## src/rtl/branch_resolve_tracker_pkg.sv

```systemverilog
// Shared types for the branch resolve tracker: BTB field widths, tracker FIFO entry and the
// 2-bit saturating history update.
package branch_resolve_tracker_pkg;

    typedef logic [31:0] word_t;
    typedef logic [27:0] btb_tag_t;
    typedef logic [29:0] btb_tgt_t;
    typedef logic [1:0]  btb_hist_t;

    localparam btb_hist_t HIST_STRONG_T  = 2'b11;
    localparam btb_hist_t HIST_STRONG_NT = 2'b00;

    typedef struct packed {
        word_t     pc;
        logic      hit;
        btb_hist_t history;
        btb_tgt_t  target;
        logic      predict_taken;
    } tracker_entry_t;

    function automatic btb_hist_t hist_update(input btb_hist_t hist, input logic taken);
        if (taken) begin
            return (hist == HIST_STRONG_T) ? hist : hist + 2'b01;
        end
        return (hist == HIST_STRONG_NT) ? hist : hist - 2'b01;
    endfunction

endpackage

```

## src/rtl/branch_pred_fifo.sv

```systemverilog
// In-order FIFO of outstanding branch predictions; clear has priority over push and pop.
module branch_pred_fifo
    import branch_resolve_tracker_pkg::*;
#(
    parameter int unsigned DEPTH   = 4,
    parameter type         entry_t = tracker_entry_t
) (
    input  logic                   CLK,
    input  logic                   RST,
    input  logic                   push,
    input  entry_t                 push_data,
    input  logic                   pop,
    input  logic                   clear,
    output entry_t                 pop_data,
    output logic                   full,
    output logic                   empty,
    output logic [$clog2(DEPTH):0] occupancy
);

    localparam int unsigned PTR_W = $clog2(DEPTH);
    localparam int unsigned CNT_W = PTR_W + 1;

    entry_t             mem_q [DEPTH];
    logic [PTR_W-1:0]   wr_ptr_q;
    logic [PTR_W-1:0]   rd_ptr_q;
    logic [CNT_W-1:0]   count_q;
    logic               push_en;
    logic               pop_en;

    always_comb begin
        full      = (count_q == CNT_W'(DEPTH));
        empty     = (count_q == '0);
        push_en   = push & ~full;
        pop_en    = pop & ~empty;
        pop_data  = mem_q[rd_ptr_q];
        occupancy = count_q;
    end

    // DEPTH is a power of two, so pointers wrap by plain overflow.
    always_ff @(posedge CLK or posedge RST) begin
        if (RST) begin
            wr_ptr_q <= '0;
            rd_ptr_q <= '0;
            count_q  <= '0;
            for (int i = 0; i < int'(DEPTH); i++) begin
                mem_q[i] <= '0;
            end
        end else if (clear) begin
            wr_ptr_q <= '0;
            rd_ptr_q <= '0;
            count_q  <= '0;
        end else begin
            if (push_en) begin
                mem_q[wr_ptr_q] <= push_data;
                wr_ptr_q        <= wr_ptr_q + PTR_W'(1);
            end
            if (pop_en) begin
                rd_ptr_q <= rd_ptr_q + PTR_W'(1);
            end
            unique case ({push_en, pop_en})
                2'b10:   count_q <= count_q + CNT_W'(1);
                2'b01:   count_q <= count_q - CNT_W'(1);
                default: count_q <= count_q;
            endcase
        end
    end

endmodule

```

## src/rtl/branch_resolve_tracker.sv

```systemverilog
// Turns BTB lookups into predictions, tracks them until resolve, flags mispredicts and drives
// the BTB write port. Optional macro PRED_FWD_EN forwards the in-flight BTB write into lookups.
module branch_resolve_tracker
    import branch_resolve_tracker_pkg::*;
#(
    parameter int unsigned DEPTH     = 4,
    parameter btb_hist_t   HIST_INIT = 2'b10
) (
    input  logic                   CLK,
    input  logic                   RST,
    input  logic                   lookup_valid,
    input  logic [31:0]            lookup_pc,
    output logic                   lookup_ready,
    input  logic                   btb_hit,
    input  logic [29:0]            btb_target,
    input  logic [1:0]             btb_history,
    output logic                   predict_taken,
    output logic [31:0]            predict_pc,
    input  logic                   resolve_valid,
    input  logic                   resolve_taken,
    input  logic [31:0]            resolve_target,
    input  logic                   flush,
    output logic                   mispredict,
    output logic [31:0]            redirect_pc,
    output logic                   btb_wen,
    output logic [1:0]             mapping_wsel,
    output logic [27:0]            tag_bits_new,
    output logic [29:0]            target_address_new,
    output logic                   slot_enabled,
    output logic [1:0]             branch_history_new,
    output logic [$clog2(DEPTH):0] occupancy,
    output logic                   underflow
);

    logic           eff_hit;
    btb_tgt_t       eff_target;
    btb_hist_t      eff_hist;
    tracker_entry_t new_entry;
    tracker_entry_t head;
    logic           full;
    logic           empty;
    logic           push;
    logic           pop;
    logic           clear;
    logic           mis;
    logic           do_write;
    btb_tgt_t       wr_target;
    btb_hist_t      wr_hist;
    word_t          redirect_d;

    logic           mispredict_q;
    word_t          redirect_q;
    logic           btb_wen_q;
    logic [1:0]     wsel_q;
    btb_tag_t       tag_q;
    btb_tgt_t       target_q;
    btb_hist_t      hist_q;
    logic           underflow_q;

`ifdef PRED_FWD_EN
    logic fwd;
    // A write landing this cycle on the same slot supersedes the stale BTB read.
    always_comb begin
        fwd        = btb_wen && (mapping_wsel == lookup_pc[3:2]);
        eff_hit    = fwd ? (tag_bits_new == lookup_pc[31:4]) : btb_hit;
        eff_target = fwd ? target_address_new : btb_target;
        eff_hist   = fwd ? branch_history_new : btb_history;
    end
`else
    always_comb begin
        eff_hit    = btb_hit;
        eff_target = btb_target;
        eff_hist   = btb_history;
    end
`endif

    always_comb begin
        predict_taken = eff_hit & eff_hist[1];
        predict_pc    = predict_taken ? {eff_target, 2'b00} : lookup_pc + 32'd4;
        lookup_ready  = ~full;
        new_entry     = '{pc: lookup_pc, hit: eff_hit, history: eff_hist,
                          target: eff_target, predict_taken: predict_taken};

        pop   = resolve_valid & ~empty;
        mis   = pop & ((head.predict_taken != resolve_taken) ||
                       (head.predict_taken && resolve_taken &&
                        ({head.target, 2'b00} != resolve_target)));
        clear = flush | mis;
        // Anything fetched alongside a mispredict or flush is wrong-path.
        push  = lookup_valid & lookup_ready & ~clear;

        do_write   = pop & (head.hit | resolve_taken);
        wr_target  = (head.hit & ~resolve_taken) ? head.target : resolve_target[31:2];
        wr_hist    = head.hit ? hist_update(head.history, resolve_taken) : HIST_INIT;
        redirect_d = resolve_taken ? resolve_target : head.pc + 32'd4;
    end

    branch_pred_fifo #(
        .DEPTH   (DEPTH),
        .entry_t (tracker_entry_t)
    ) u_fifo (
        .CLK       (CLK),
        .RST       (RST),
        .push      (push),
        .push_data (new_entry),
        .pop       (pop),
        .clear     (clear),
        .pop_data  (head),
        .full      (full),
        .empty     (empty),
        .occupancy (occupancy)
    );

    always_ff @(posedge CLK or posedge RST) begin
        if (RST) begin
            mispredict_q <= 1'b0;
            redirect_q   <= '0;
            btb_wen_q    <= 1'b0;
            wsel_q       <= '0;
            tag_q        <= '0;
            target_q     <= '0;
            hist_q       <= '0;
            underflow_q  <= 1'b0;
        end else begin
            mispredict_q <= mis;
            btb_wen_q    <= do_write;
            underflow_q  <= underflow_q | (resolve_valid & empty);
            if (pop) begin
                redirect_q <= redirect_d;
            end
            if (do_write) begin
                wsel_q   <= head.pc[3:2];
                tag_q    <= head.pc[31:4];
                target_q <= wr_target;
                hist_q   <= wr_hist;
            end
        end
    end

    always_comb begin
        mispredict         = mispredict_q;
        redirect_pc        = redirect_q;
        btb_wen            = btb_wen_q;
        slot_enabled       = btb_wen_q;
        mapping_wsel       = wsel_q;
        tag_bits_new       = tag_q;
        target_address_new = target_q;
        branch_history_new = hist_q;
        underflow          = underflow_q;
    end

endmodule
```

## config.mk

```make
export PLATFORM = asap7
export DESIGN_NAME = branch_resolve_tracker
export DESIGN_NICKNAME = d
export VERILOG_FILES = /design/src/rtl/branch_resolve_tracker_pkg.sv /design/src/rtl/branch_pred_fifo.sv /design/src/rtl/branch_resolve_tracker.sv
export SDC_FILE = /design/constraint.sdc
export NUM_CORES = 1
export LEC_CHECK = 0
export ABC_AREA = 1
export BUFFER_PORTS_ARGS = -buffer_cell BUFx2_ASAP7_75t_R
export CELL_PAD_IN_SITES_DETAIL_PLACEMENT = 1
export CELL_PAD_IN_SITES_GLOBAL_PLACEMENT = 2
export CORE_ASPECT_RATIO = 0.8
export CORE_UTILIZATION = 40
export CORNER = BC
export CTS_CLUSTER_SIZE = 30
export DETAILED_ROUTE_END_ITERATION = 10
export HOLD_SLACK_MARGIN = 12.0
export PLACE_DENSITY_LB_ADDON = 0.1
export SYNTH_ARGS = -nofsm -noshare
export SYNTH_HDL_FRONTEND = slang
export SYNTH_SLANG_ARGS = --single-unit
export TNS_END_PERCENT = 30
```

## constraint.sdc

```tcl
# times in ps, capacitances in fF
create_clock -name CLK -period 965 [get_ports CLK]
set_clock_uncertainty 10 [all_clocks]
set_input_delay 193 -clock CLK [delete_from_list [all_inputs] [get_ports CLK]]
set_output_delay 193 -clock CLK [all_outputs]
set_load 2 [all_outputs]
```

; Word level (Yosys, flattened, before mapping)
; Cells that the tools add are included.
; W data, S select, Z words.
[totals]
regBits = 368
output_inout_bits = 135
word_cells = 98
inputBits = 103
[classes]
addsub = 8
reduce_logical = 10
eq_ne = 6
mux = 21
bitwise_logic = 19
n_lt_le_gt_ge = 3
[ops]
columns = operator, n
row1 = $bwmux W264, 1
row2 = $mux W66, 3
row3 = $bmux W66 S2, 1
row4 = $demux W66 S2, 1
row5 = $add A32 B3 Y32 const B, 2
row6 = $mux W32, 2
row7 = $ne A32 B32 Y1, 1
row8 = $mux W30, 1
row9 = $mux W2, 9
row10 = $and A1 B1 Y1, 10
row11 = $add A2 B1 Y2 const B, 3
row12 = $ge A3 B3 Y1 const B, 2
row13 = $not A2 Y3, 2
row14 = $pmux W3 S2, 1
row15 = $eq A2 B2 Y1 const B, 2
row16 = $not A1 Y1, 4
row17 = $reduce_bool A2 Y1, 2
row18 = $add A3 B1 Y3 const B, 1
row19 = $eq A3 B3 Y1 const B, 1
row20 = $logic_and A1 B1 Y1, 3
row21 = $logic_not A3 Y1, 1
row22 = $lt A3 B1 Y1 const B, 1
row23 = $mux W3, 1
row24 = $or A1 B1 Y1, 3
row25 = 9 further kinds, 9

; Longest topological paths before layout
; Gate-level depths: netlist (run 1).
[depth]
ltp_word = 15
mapped_depth = 21
mapped_depth_nobuf = 17

; By module
; From an unflattened synthesis (run 1), not the netlist that was laid out.
[hier_totals]
cells_unflattened = 2330
area_unflattened_um2 = 314.651
[modules_own_cells]
columns = module, seq_area_each_um2, n_inst, area_per_inst_um2, cells_each
row1 = branch_pred_fifo, 102.731, 1, 208.232, 1485
row2 = branch_resolve_tracker, 36.771, 1, 106.419, 845

; Worst setup path after synthesis (run 1)
; Ideal clock, no wire load.
[synth_timing]
kind = input to output
start = in lookup_pc[4]
end = out predict_pc[27]
n_path_buf = 0
cell_stages = 10
required_time_ps = 762.0
t_arrival_ps = 416.0
path_slack_ps = 346.0
cell_sequence = AND3x1 -> AND3x1 -> NAND2x1 -> OR4x1 -> NOR3x1 -> NAND3x1 -> NOR3x1 -> NAND2x1 -> XOR2x2 -> AOI21x1
[synth_via]
elab_chain_cells = 2
[synth_rtl]
columns = element, line_no
row1 = start: declaration, branch_resolve_tracker.sv:12  ; input logic [31:0] lookup_pc,
row2 = $add A32 B3 Y32, branch_resolve_tracker.sv:79  ; predict_pc = predict_taken ? {eff_target, 2'b00} : lookup_pc + 32'd4;
row3 = $mux W32, branch_resolve_tracker.sv:79
row4 = end: declaration, branch_resolve_tracker.sv:18  ; output logic [31:0] predict_pc,
; Every way passes these cells.

; Worst setup path in the final report (run 1)
[layout_timing]
start = in lookup_pc[4]
end = out predict_pc[25]
; Same word-level chain as after synthesis.

==> results of run 1 <==
## worst paths after layout
| check | startpoint | end | slack [ps] | cells after the start |
|---|---|---|---|---|
| worst max-delay path | lookup_pc[4] | predict_pc[25] | 279 | 12 |
| min in group asynchronous | RST | redirect_pc[19]$_DFFE_PP0P_ | 126 | 2 |
| worst max register to register | u_fifo.rd_ptr_q[0]$_DFFE_PP0P_ | u_fifo.mem_q[138]$_DFFE_PP0P_ | 286 | 18 |
| worst min register to register | underflow$_DFF_PP0_ | underflow$_DFF_PP0_ | 28 | 1 |
| worst min-delay path | underflow$_DFF_PP0_ | underflow$_DFF_PP0_ | 28 | 1 |
| max in group asynchronous | RST | u_fifo.mem_q[251]$_DFFE_PP0P_ | 630 | 3 |
## state kept, by name (all words and copies together), names as in the netlist, 2 cells and up
| signal | flops |
|---|---|
| redirect_pc | 32 |
| target_address_new | 30 |
| u_fifo.rd_ptr_q | 2 |
| branch_history_new | 2 |
| u_fifo.mem_q | 264 |
| u_fifo.wr_ptr_q | 2 |
| mapping_wsel | 2 |
| u_fifo.occupancy | 3 |
| tag_bits_new | 28 |
## cell usage after synthesis (34+ instances only)
cell type / count / area share [%]
AND2x2: 41 / 1.1
INVx1: 482 / 6.2
NAND2x1: 378 / 9.7
AOI21x1: 92 / 3.2
AND3x1: 62 / 1.6
OA21x2: 34 / 1.0
BUFx3: 34 / 0.87
OAI21x1: 392 / 13
AO32x1: 40 / 1.4
BUFx2: 105 / 2.3
DFFASRHQNx1: 368 / 41
NOR2x1: 178 / 4.6
AO21x1: 276 / 7.1
## stage by stage
| stage | utilization [%] | setup slack (ps) | cells |
|---|---|---|---|
| 5_1_grt | 44.8 | 266 | 3389 |
| 2_1_floorplan | - | 56.6 | 3007 |
| 4_1_cts | 44.7 | 283 | 3388 |
| 3_3_place_gp | 43.7 | 286 | 3350 |
| 3_5_place_dp | 43.7 | 284 | 3350 |
| 6_report | 44.8 | 279 | 3389 |
## power groups by stage
stage	Sequential (mW)	Clock (mW)	Combinational, mW
after floorplan	1.04	0	1.53
after global placement	1.05	0	1.82
after detailed placement	1.05	0	1.84
after CTS	1.04	0.460	1.84
after global routing	1.05	0.475	1.93
final	1.04	0.454	1.85
## critical path, stage by stage
cell,delay [ps]
BUFx2,12
AND3x1,30
AND3x1,31
NAND2x1,20
OR4x1,44
NOR3x1,24
NAND3x1,19
NOR3x1,24
NAND2x1,15
XOR2x2,30
AOI21x1,13
BUFx2,21
## cells by family (layout without fill, tap and decap cells)
kind of cell	after synthesis	count (layout)	share of synthesized area [%]
adder cells (fa/ha/maj)	1	1	0.0386
flip-flops	368	368	41.0
AO/OA/AOI/OAI	885	885	28.2
XOR/XNOR	18	18	0.849
buffers and inverters	652	793	10.7
other	1	368	0.0129
AND/OR/NAND/NOR	715	715	19.1
## metal layers
layer / GRT usage (%) / part of all wire (%) / vias up / wire length, µm
M1: - / - / 9025 / -
M2: 34.3 / 43 / 15200 / 4540
M3: 23.6 / 45 / 1512 / 4720
M4: 3.71 / 11 / 150 / 1130
M5: 1.30 / 1.6 / 0 / 168
M6: 0 / 0 / 0 / 0
M7: 0 / 0 / - / 0
## cell type report
class / instances / share of cell area [%]
Sequential cell: 368 / 36.9
Timing Repair Buffer: 270 / 5.55
Multi-Input combinational cell: 1619 / 43.5
Clock inverter: 9 / 0.205
Clock buffer: 29 / 2.08
Tie cell: 368 / 4.26
Inverter: 485 / 5.65
Tap cell: 241 / 1.86
==> results.toml, run 1 <==
[critical_path]
critPathArrivalTime_ps = 483
start_kind = "input port"
worstSetupPathType = "in -> out"
path_max_fanout = 6
cp-end-kind = "output port"
cp.required_ps = 762

[global_routing]
grt_max_degree = 108
grt_pass1_wl_mm = 15.1
grtUsageTotal_pct = 12.8
grt_pass1_vias = 22900
grt-ovfl-total = 0

[logic_synthesis]
synth_ff_type = "DFFASRHQNx1"
synth_warnings = 1
yosys.cell_types.count = 38
synth_area_um2 = 340
syn-instance-count = 2640
yosysSeqAreaShare_pct = 41.0
synth_seq_cells = 368
avgSynthCellArea_um2 = 0.129
async_reset_ff_share_pct = 100

[power]
swShare_pct = 45.1
combPwrFrac_pct = 55.3
power_density_nw_per_um2 = 8830
power.total_mw = 3.34
peakVddDrop_uv = 3330
p_leak_nw = 172
internal_power_mw = 1.83
p_switching_mw = 1.51
seq_power_share_pct = 31.0
p_clk_share_pct = 13.6

[die]
start_util_pct = 40.3
rows = 96
io_pins = 238
fp.dieH_um = 28.1
fp.dieW_um = 34.6
coreArea_um2 = 844
dieArea_um2 = 972

[sta]
finalSetupViolCount = 0
relSlewSlack_pct = 28.9
min_period_ps = 686
setup_tns_ps = 0
maxSlewViolCount = 0
fin_crit_sh_pct = 71.1
hold_viol = 0
whs_ps = 27.6
worst_slew_pin_slew_ps = 228
max_freq_ghz = 1.46
rsz0062_at_grt = "false"

[placed_design]
port_buffers = 237
placed_cell_area_um2 = 369
dp_hpwl_mm = 7.70
gp_congestion = 0.581

[clock_network]
clk-insertion-delay-late_ps = 75
hold_buffers = 0
clockBufferDepth = 3
clock-sinks = 368
clockRootBuffer = "BUFx8"
clkTransAtPathRegs_ps = 13
htree_levels = 1
postCtsSetupBuffers = 0
tritoncts = "done"
cts_resized = 0
cts_buffers = 21

[cells_and_area]
syn_to_final_growth_pct = 11.1
multiInputGateArea_um2 = 164
final_cell_mix = "481 x INVx1, 392 x OAI21x1, 378 x NAND2x1"
fillerInstances = 5606
diodes = 0
drive_gt1_share_pct = 14.2
layout_commonest_cell = "INVx1"
fin_nets = 3236
regArea_um2 = 140
stdcell_area_um2 = 378

[route]
firstDrtPassIters = 3
postRouteAntennaNets = 0
wirelength_mm = 10.6
drt_iter0_markers = 460
dr_total_vias = 25900
wl_per_cell_um = 3.11
routed_via_density = 7.64
drc = 0

[run]
maxCapViolations = 0

[outcome]
status = "complete, no violations"

[hold_path]
hold_class = "reg -> reg"
(Power assumes the default switching activity.)
==> run 2, diff against run 1 <==
--- a/config.mk
+++ b/config.mk
@@ -10,7 +10,7 @@
 export CELL_PAD_IN_SITES_DETAIL_PLACEMENT = 1
 export CELL_PAD_IN_SITES_GLOBAL_PLACEMENT = 2
 export CORE_ASPECT_RATIO = 0.8
-export CORE_UTILIZATION = 40
+export CORE_UTILIZATION = 36
 export CORNER = BC
 export CTS_CLUSTER_SIZE = 30
 export DETAILED_ROUTE_END_ITERATION = 10
==> constraint.sdc (replaced) <==
# times in ps, capacitances in fF
create_clock -name CLK -period 610 [get_ports CLK]
set_clock_uncertainty 10 [all_clocks]
set_input_delay 122 -clock CLK [delete_from_list [all_inputs] [get_ports CLK]]
set_output_delay 122 -clock CLK [all_outputs]
set_load 2 [all_outputs]
==> run 2 against run 1 <==
- final cell count rose by 1.0%
- sequential power rose by 57%
- register-to-register slack got worse by 240 ps
- non-clock buffer count rose by 20
- power rose by 60%
- worst setup slack got worse by 230 ps
- die area rose by 10%
- global-route usage fell by 0.84 points
- wire length rose by 2.6%
- utilization fell by 4.0 points
- critical path depth rose by 5
- design area rose by 0.96%
- critical endpoint is now u_fifo.mem_q[49]$_DFFE_PP0P_
- largest cell class unchanged
==> results.toml, run 2 (same netlist as run 1, synthesis figures left out) <==
[critical_path]
start_kind = "register"
critPathArrivalTime_ps = 615
critPathTopFamily = "simple AND/OR/NAND/NOR gates"
cp.required_ps = 661
path_buf_inv = 4
path_max_fanout = 77
worst_path_max_delay_cell = "OR4x2"
crit_chain = "BUFx6f > NAND2x1 > INVx1 > NOR2x1 > OAI21x1 > NAND2x1 > NAND2x1 > NOR2x1 > NAND2x1 > NOR2x1 > NAND2x1 > AOI21x1 > INVx2 > OR4x2 > BUFx6f > NAND2x1 > OAI21x1"
critPathMaxStageDelay_ps = 59
worstSetupPathType = "reg -> reg"
cp-end-kind = "register"
cp_common_cell = "NAND2x1"

[die]
coreArea_um2 = 935
fp.dieH_um = 29.5
fp.dieW_um = 36.4
io_pins = 238
rows = 101
start_util_pct = 36.4
dieArea_um2 = 1070

[cells_and_area]
syn_to_final_growth_pct = 12.2
drive_gt1_share_pct = 14.8
largest_reg_flops = 264
largest_register = "u_fifo.mem_q"
stdcell_area_um2 = 381
final_cell_mix = "481 x INVx1, 392 x OAI21x1, 378 x NAND2x1"
fin_nets = 3257
layout_commonest_cell = "INVx1"
diodes = 0

[global_routing]
grt-ovfl-total = 0
grt_pass1_wl_mm = 15.3
grtUsageTotal_pct = 11.9
grt_max_degree = 115
grt_pass1_vias = 22900

[clock_network]
tritoncts = "done"
clock-sinks = 368
cts_buffers = 22
clockBufferDepth = 3
hold_buffers = 0
clkTransAtPathRegs_ps = 18
clk-insertion-delay-late_ps = 75
postCtsSetupBuffers = 0
clockRootBuffer = "BUFx8"
htree_levels = 1
cts_resized = 0

[sta]
setup_tns_ps = 0
max_freq_ghz = 1.77
relSlewSlack_pct = 14.6
worst_slack_ps = 46.3
fin_crit_sh_pct = 92.4
finalSetupViolCount = 0
min_period_ps = 564
worst_slew_pin_slew_ps = 273
maxSlewViolCount = 0
hold_viol = 0
rsz0062_at_grt = "false"

[route]
dr_total_vias = 26000
routed_via_density = 7.60
wirelength_mm = 10.8
firstDrtPassIters = 4
drc = 0
drt_iter0_markers = 538
postRouteAntennaNets = 0
wl_per_cell_um = 3.16

[placed_design]
gp_congestion = 0.580
placed_cell_area_um2 = 372
place_ws_ps = 66.0
dp_hpwl_mm = 7.93
port_buffers = 237

[power]
power_density_nw_per_um2 = 14000
peakVddDrop_uv = 4490
p_leak_nw = 176

[run]
maxCapViolations = 0

[outcome]
status = "complete, no violations"

[hold_path]
hold_class = "reg -> reg"
==> run 2: cell count changes in the layout (fill, tap and decap cells not counted), sizes merged <==
cell	before	now
BUF	299	322
INV	494	492
CKINVDC	0	1
==> run 2: report_power, final <==
part           switching, mW  internal, mW  leakage, nW
combinational           1.82          1.11          125
sequential             0.219          1.41         41.3
clock                  0.356         0.420         9.38
total                   2.40          2.94          176
==> run 2: path summary, 6_finish.rpt <==
check	slack, ps	depth (start not counted)	start	end
min reg2reg	27	1	underflow$_DFF_PP0_	underflow$_DFF_PP0_
max in group asynchronous	352	3	RST	u_fifo.wr_ptr_q[0]$_DFFE_PP0P_
min in group asynchronous	61	2	RST	redirect_pc[16]$_DFFE_PP0P_
max reg2reg	46	17	u_fifo.rd_ptr_q[0]$_DFFE_PP0P_	u_fifo.mem_q[49]$_DFFE_PP0P_
min	27	1	underflow$_DFF_PP0_	underflow$_DFF_PP0_
max	46	17	u_fifo.rd_ptr_q[0]$_DFFE_PP0P_	u_fifo.mem_q[49]$_DFFE_PP0P_
==> run 2: final cells by class <==
cell class | count | area, µm²
clock buffer | 32 | 8.86
clock inverter | 8 | 0.962
fill | 5982 | 554
inverter | 485 | 21.4
multi-input combinational | 1619 | 164
sequential | 368 | 140
tap | 253 | 7.38
tie | 368 | 16.1
timing repair buffer | 290 | 23.0
==> run 2: metal layers <==
metal / up-vias / global-route usage (%) / wire (µm) / share of wire (%)
M7: - / 0 / 0 / 0
M6: 0 / 0 / 0 / 0
M5: 0 / 1.29 / 185 / 1.7
M4: 149 / 2.54 / 912 / 8.4
M3: 1366 / 22.3 / 4830 / 45
M2: 15400 / 32.4 / 4890 / 45
M1: 9068 / - / - / -
==> run 2: through the flow <==
step	power (mW)	util, %	hold WS [ps]	instances
floorplan	4.07	-	25.8	3007
global placement	4.54	39.7	27.4	3383
detailed placement	4.57	39.7	28.1	3383
CTS	5.35	40.8	28.2	3423
global route	5.54	40.8	29.3	3423
finish	5.34	40.8	27.4	3423
==> run 3, diff against run 2 <==
--- a/config.mk
+++ b/config.mk
@@ -5,7 +5,7 @@
 export SDC_FILE = /design/constraint.sdc
 export NUM_CORES = 1
 export LEC_CHECK = 0
-export ABC_AREA = 1
+export ABC_AREA = 0
 export BUFFER_PORTS_ARGS = -buffer_cell BUFx2_ASAP7_75t_R
 export CELL_PAD_IN_SITES_DETAIL_PLACEMENT = 1
 export CELL_PAD_IN_SITES_GLOBAL_PLACEMENT = 2
==> run 3 against run 2 <==
- count of clock-buffer cells in the layout increased by 1
- fmax shrank 3.0%
- final cell count fell by 9.3%
- die area fell by 6.8%
- worst setup slack got worse by 17 ps
- non-clock buffer count down 8
- sequential share of layout area grew 2.6 points
- largest power group unchanged
==> results.toml, run 3 <==
[outcome]
status = "complete, no violations"

[logic_synthesis]
synthTopCellsByCount = "385 x INVx1, 368 x DFFASRHQNx1, 339 x OA21x2, 277 x OR3x1, 154 x BUFx2"
yosys.cell_types.count = 42
syn-instance-count = 2361
synth_area_um2 = 315
netlist_top_cells_area = "DFFASRHQNx1 44%, OA21x2 11%, OR3x1 7.7%, INVx1 5.3%, AO21x1 3.8%"
yosysTopAreaCell = "DFFASRHQNx1"
synth_seq_cells = 368
synth_ff_type = "DFFASRHQNx1"
synth_most_common_cell = "INVx1"
async_reset_ff_share_pct = 100
avgSynthCellArea_um2 = 0.134
synth_top_cell_area_share_pct = 44.2
synth_warnings = 1
yosysSeqAreaShare_pct = 44.2

[sta]
worst_slew_pin_slew_ps = 226
whs_ps = 28.1
hold_viol = 0
worst_slack_ps = 28.9
fin_crit_sh_pct = 95.3
relSlewSlack_pct = 29.5
maxSlewViolCount = 0
rsz0062_at_grt = "false"
max_freq_ghz = 1.72
min_period_ps = 581
setup_tns_ps = 0
finalSetupViolCount = 0

[cells_and_area]
stdcell_area_um2 = 356
diodes = 0
fin_nets = 2950
layout_commonest_cell = "INVx1"
largest_register = "u_fifo.mem_q"
syn_to_final_growth_pct = 12.9
final_cell_mix = "383 x INVx1, 368 x DFFASRHQNx1, 368 x TIEHIx1"
largest_reg_flops = 264
drive_gt1_share_pct = 33.3
fin_cells = 3106

[route]
routed_via_density = 7.98
postRouteAntennaNets = 0
drt_iter0_markers = 528
firstDrtPassIters = 4
dr_total_vias = 24800
wl_per_cell_um = 3.36
drc = 0
wirelength_mm = 10.4

[critical_path]
worst_path_max_delay_cell = "AND5x1"
worstSetupPathType = "in -> out"
start_kind = "input port"
path_max_fanout = 7
cp.required_ps = 478
cp_common_cell = "AND5x1"
critPathMaxStageDelay_ps = 44
critPathArrivalTime_ps = 449
crit_chain = "BUFx2 > AND5x1 > AND5x2 > AND5x1 > AND5x1 > AND3x2 > AND5x1 > AND3x1 > XOR2x2 > AO21x2 > BUFx2"
rr_worst_depth = 10
cp-end-kind = "output port"

[placed_design]
placed_cell_area_um2 = 347
dp_cells = 3066
gp_congestion = 0.572
port_buffers = 237
place_ws_ps = 32.1
dp_hpwl_mm = 7.36

[die]
rows = 97
coreArea_um2 = 866
dieArea_um2 = 999
start_util_pct = 36.5
io_pins = 238
fp.dieW_um = 35.1
fp.dieH_um = 28.5

[hold_path]
hold_class = "reg -> reg"
hold_depth = 1

[clock_network]
cts_buffers = 22
cts_resized = 0
htree_levels = 1
clockRootBuffer = "BUFx8"
clkTransAtPathRegs_ps = 14
clockBufferDepth = 3
hold_buffers = 0
clock-sinks = 368
postCtsSetupBuffers = 0
clk-insertion-delay-late_ps = 76
tritoncts = "done"

[run]
maxCapViolations = 0

[global_routing]
grt_pass1_vias = 21200
grt-ovfl-total = 0
grt_max_degree = 106
grt_pass1_wl_mm = 14.6
grtUsageTotal_pct = 12.2

[power]
peakVddDrop_uv = 3180
p_leak_nw = 179
power_density_nw_per_um2 = 14000
==> run 3: cell types whose count changed after synthesis, moves of 50 or more <==
cell / previous run / this run
OR3x1: 2 / 277
OAI21x1: 392 / 22
AO21x1: 276 / 137
OR2x2: 4 / 54
AOI21x1: 92 / 30
OA211x2: 0 / 101
INVx1: 482 / 385
NAND2x1: 378 / 125
NOR2x1: 178 / 41
OA21x2: 34 / 339
==> run 3: critical path: cells and delay by family <==
family | cells | cell delay, ps
simple gates | 7 | 246
compound gates | 1 | 15
buf+inv | 2 | 34
xor+xnor | 1 | 25
==> run 3: path summary, 6_finish.rpt <==
kind | from | to | slack (ps)
min reg2reg | u_fifo.mem_q[198]$_DFFE_PP0P_ | u_fifo.mem_q[198]$_DFFE_PP0P_ | 28
max reg2reg | u_fifo.rd_ptr_q[0]$_DFFE_PP0P_ | u_fifo.mem_q[256]$_DFFE_PP0P_ | 47
min | u_fifo.mem_q[198]$_DFFE_PP0P_ | u_fifo.mem_q[198]$_DFFE_PP0P_ | 28
max in group asynchronous | RST | tag_bits_new[9]$_DFFE_PP0P_ | 371
max | lookup_pc[5] | predict_pc[30] | 29
min in group asynchronous | RST | u_fifo.mem_q[12]$_DFFE_PP0P_ | 46
==> run 3: cell type report <==
cell class | count | area (µm²)
fillers | 5457 | 509
clock inverters | 7 | 0.787
well taps | 243 | 7.09
repair buffers | 282 | 22.3
clock buffers | 33 | 8.14
inverters | 386 | 17.0
tie cells | 368 | 16.1
flip-flops and latches | 368 | 140
multi-input cells | 1419 | 145
==> run 3: power breakdown <==
part           switching [mW]  internal (mW)
clock network           0.346          0.375
logic                    1.30           1.23
registers               0.229           1.50
total                    1.87           3.11
==> run 3: stage by stage <==
stage	util, %	total power, mW
after global routing	41.1	5.14
after CTS	41.1	4.98
after floorplan	-	3.76
after global placement	40.1	4.25
after detailed placement	40.1	4.27
final	41.1	4.98
==> run 3: cells by family (layout without fill, tap and decap cells) <==
family,count (synthesis),count (layout),synth area share [%]
flip-flops,368,368,44.2
adder cells (fa/ha/maj),2,2,0.0832
AO/OA/AOI/OAI,709,709,24.2
buffers and inverters,573,708,9.88
other,1,368,0.0139
AND/OR/NAND/NOR,642,642,18.3
XOR/XNOR,66,66,3.36
==> run 3: metal layers <==
metal  global-route usage [%]  wire length [µm]
M4                       3.27               990
M7                          0                 0
M3                       22.7              4620
M2                       32.3              4620
M5                       1.58               220
M6                          0                 0
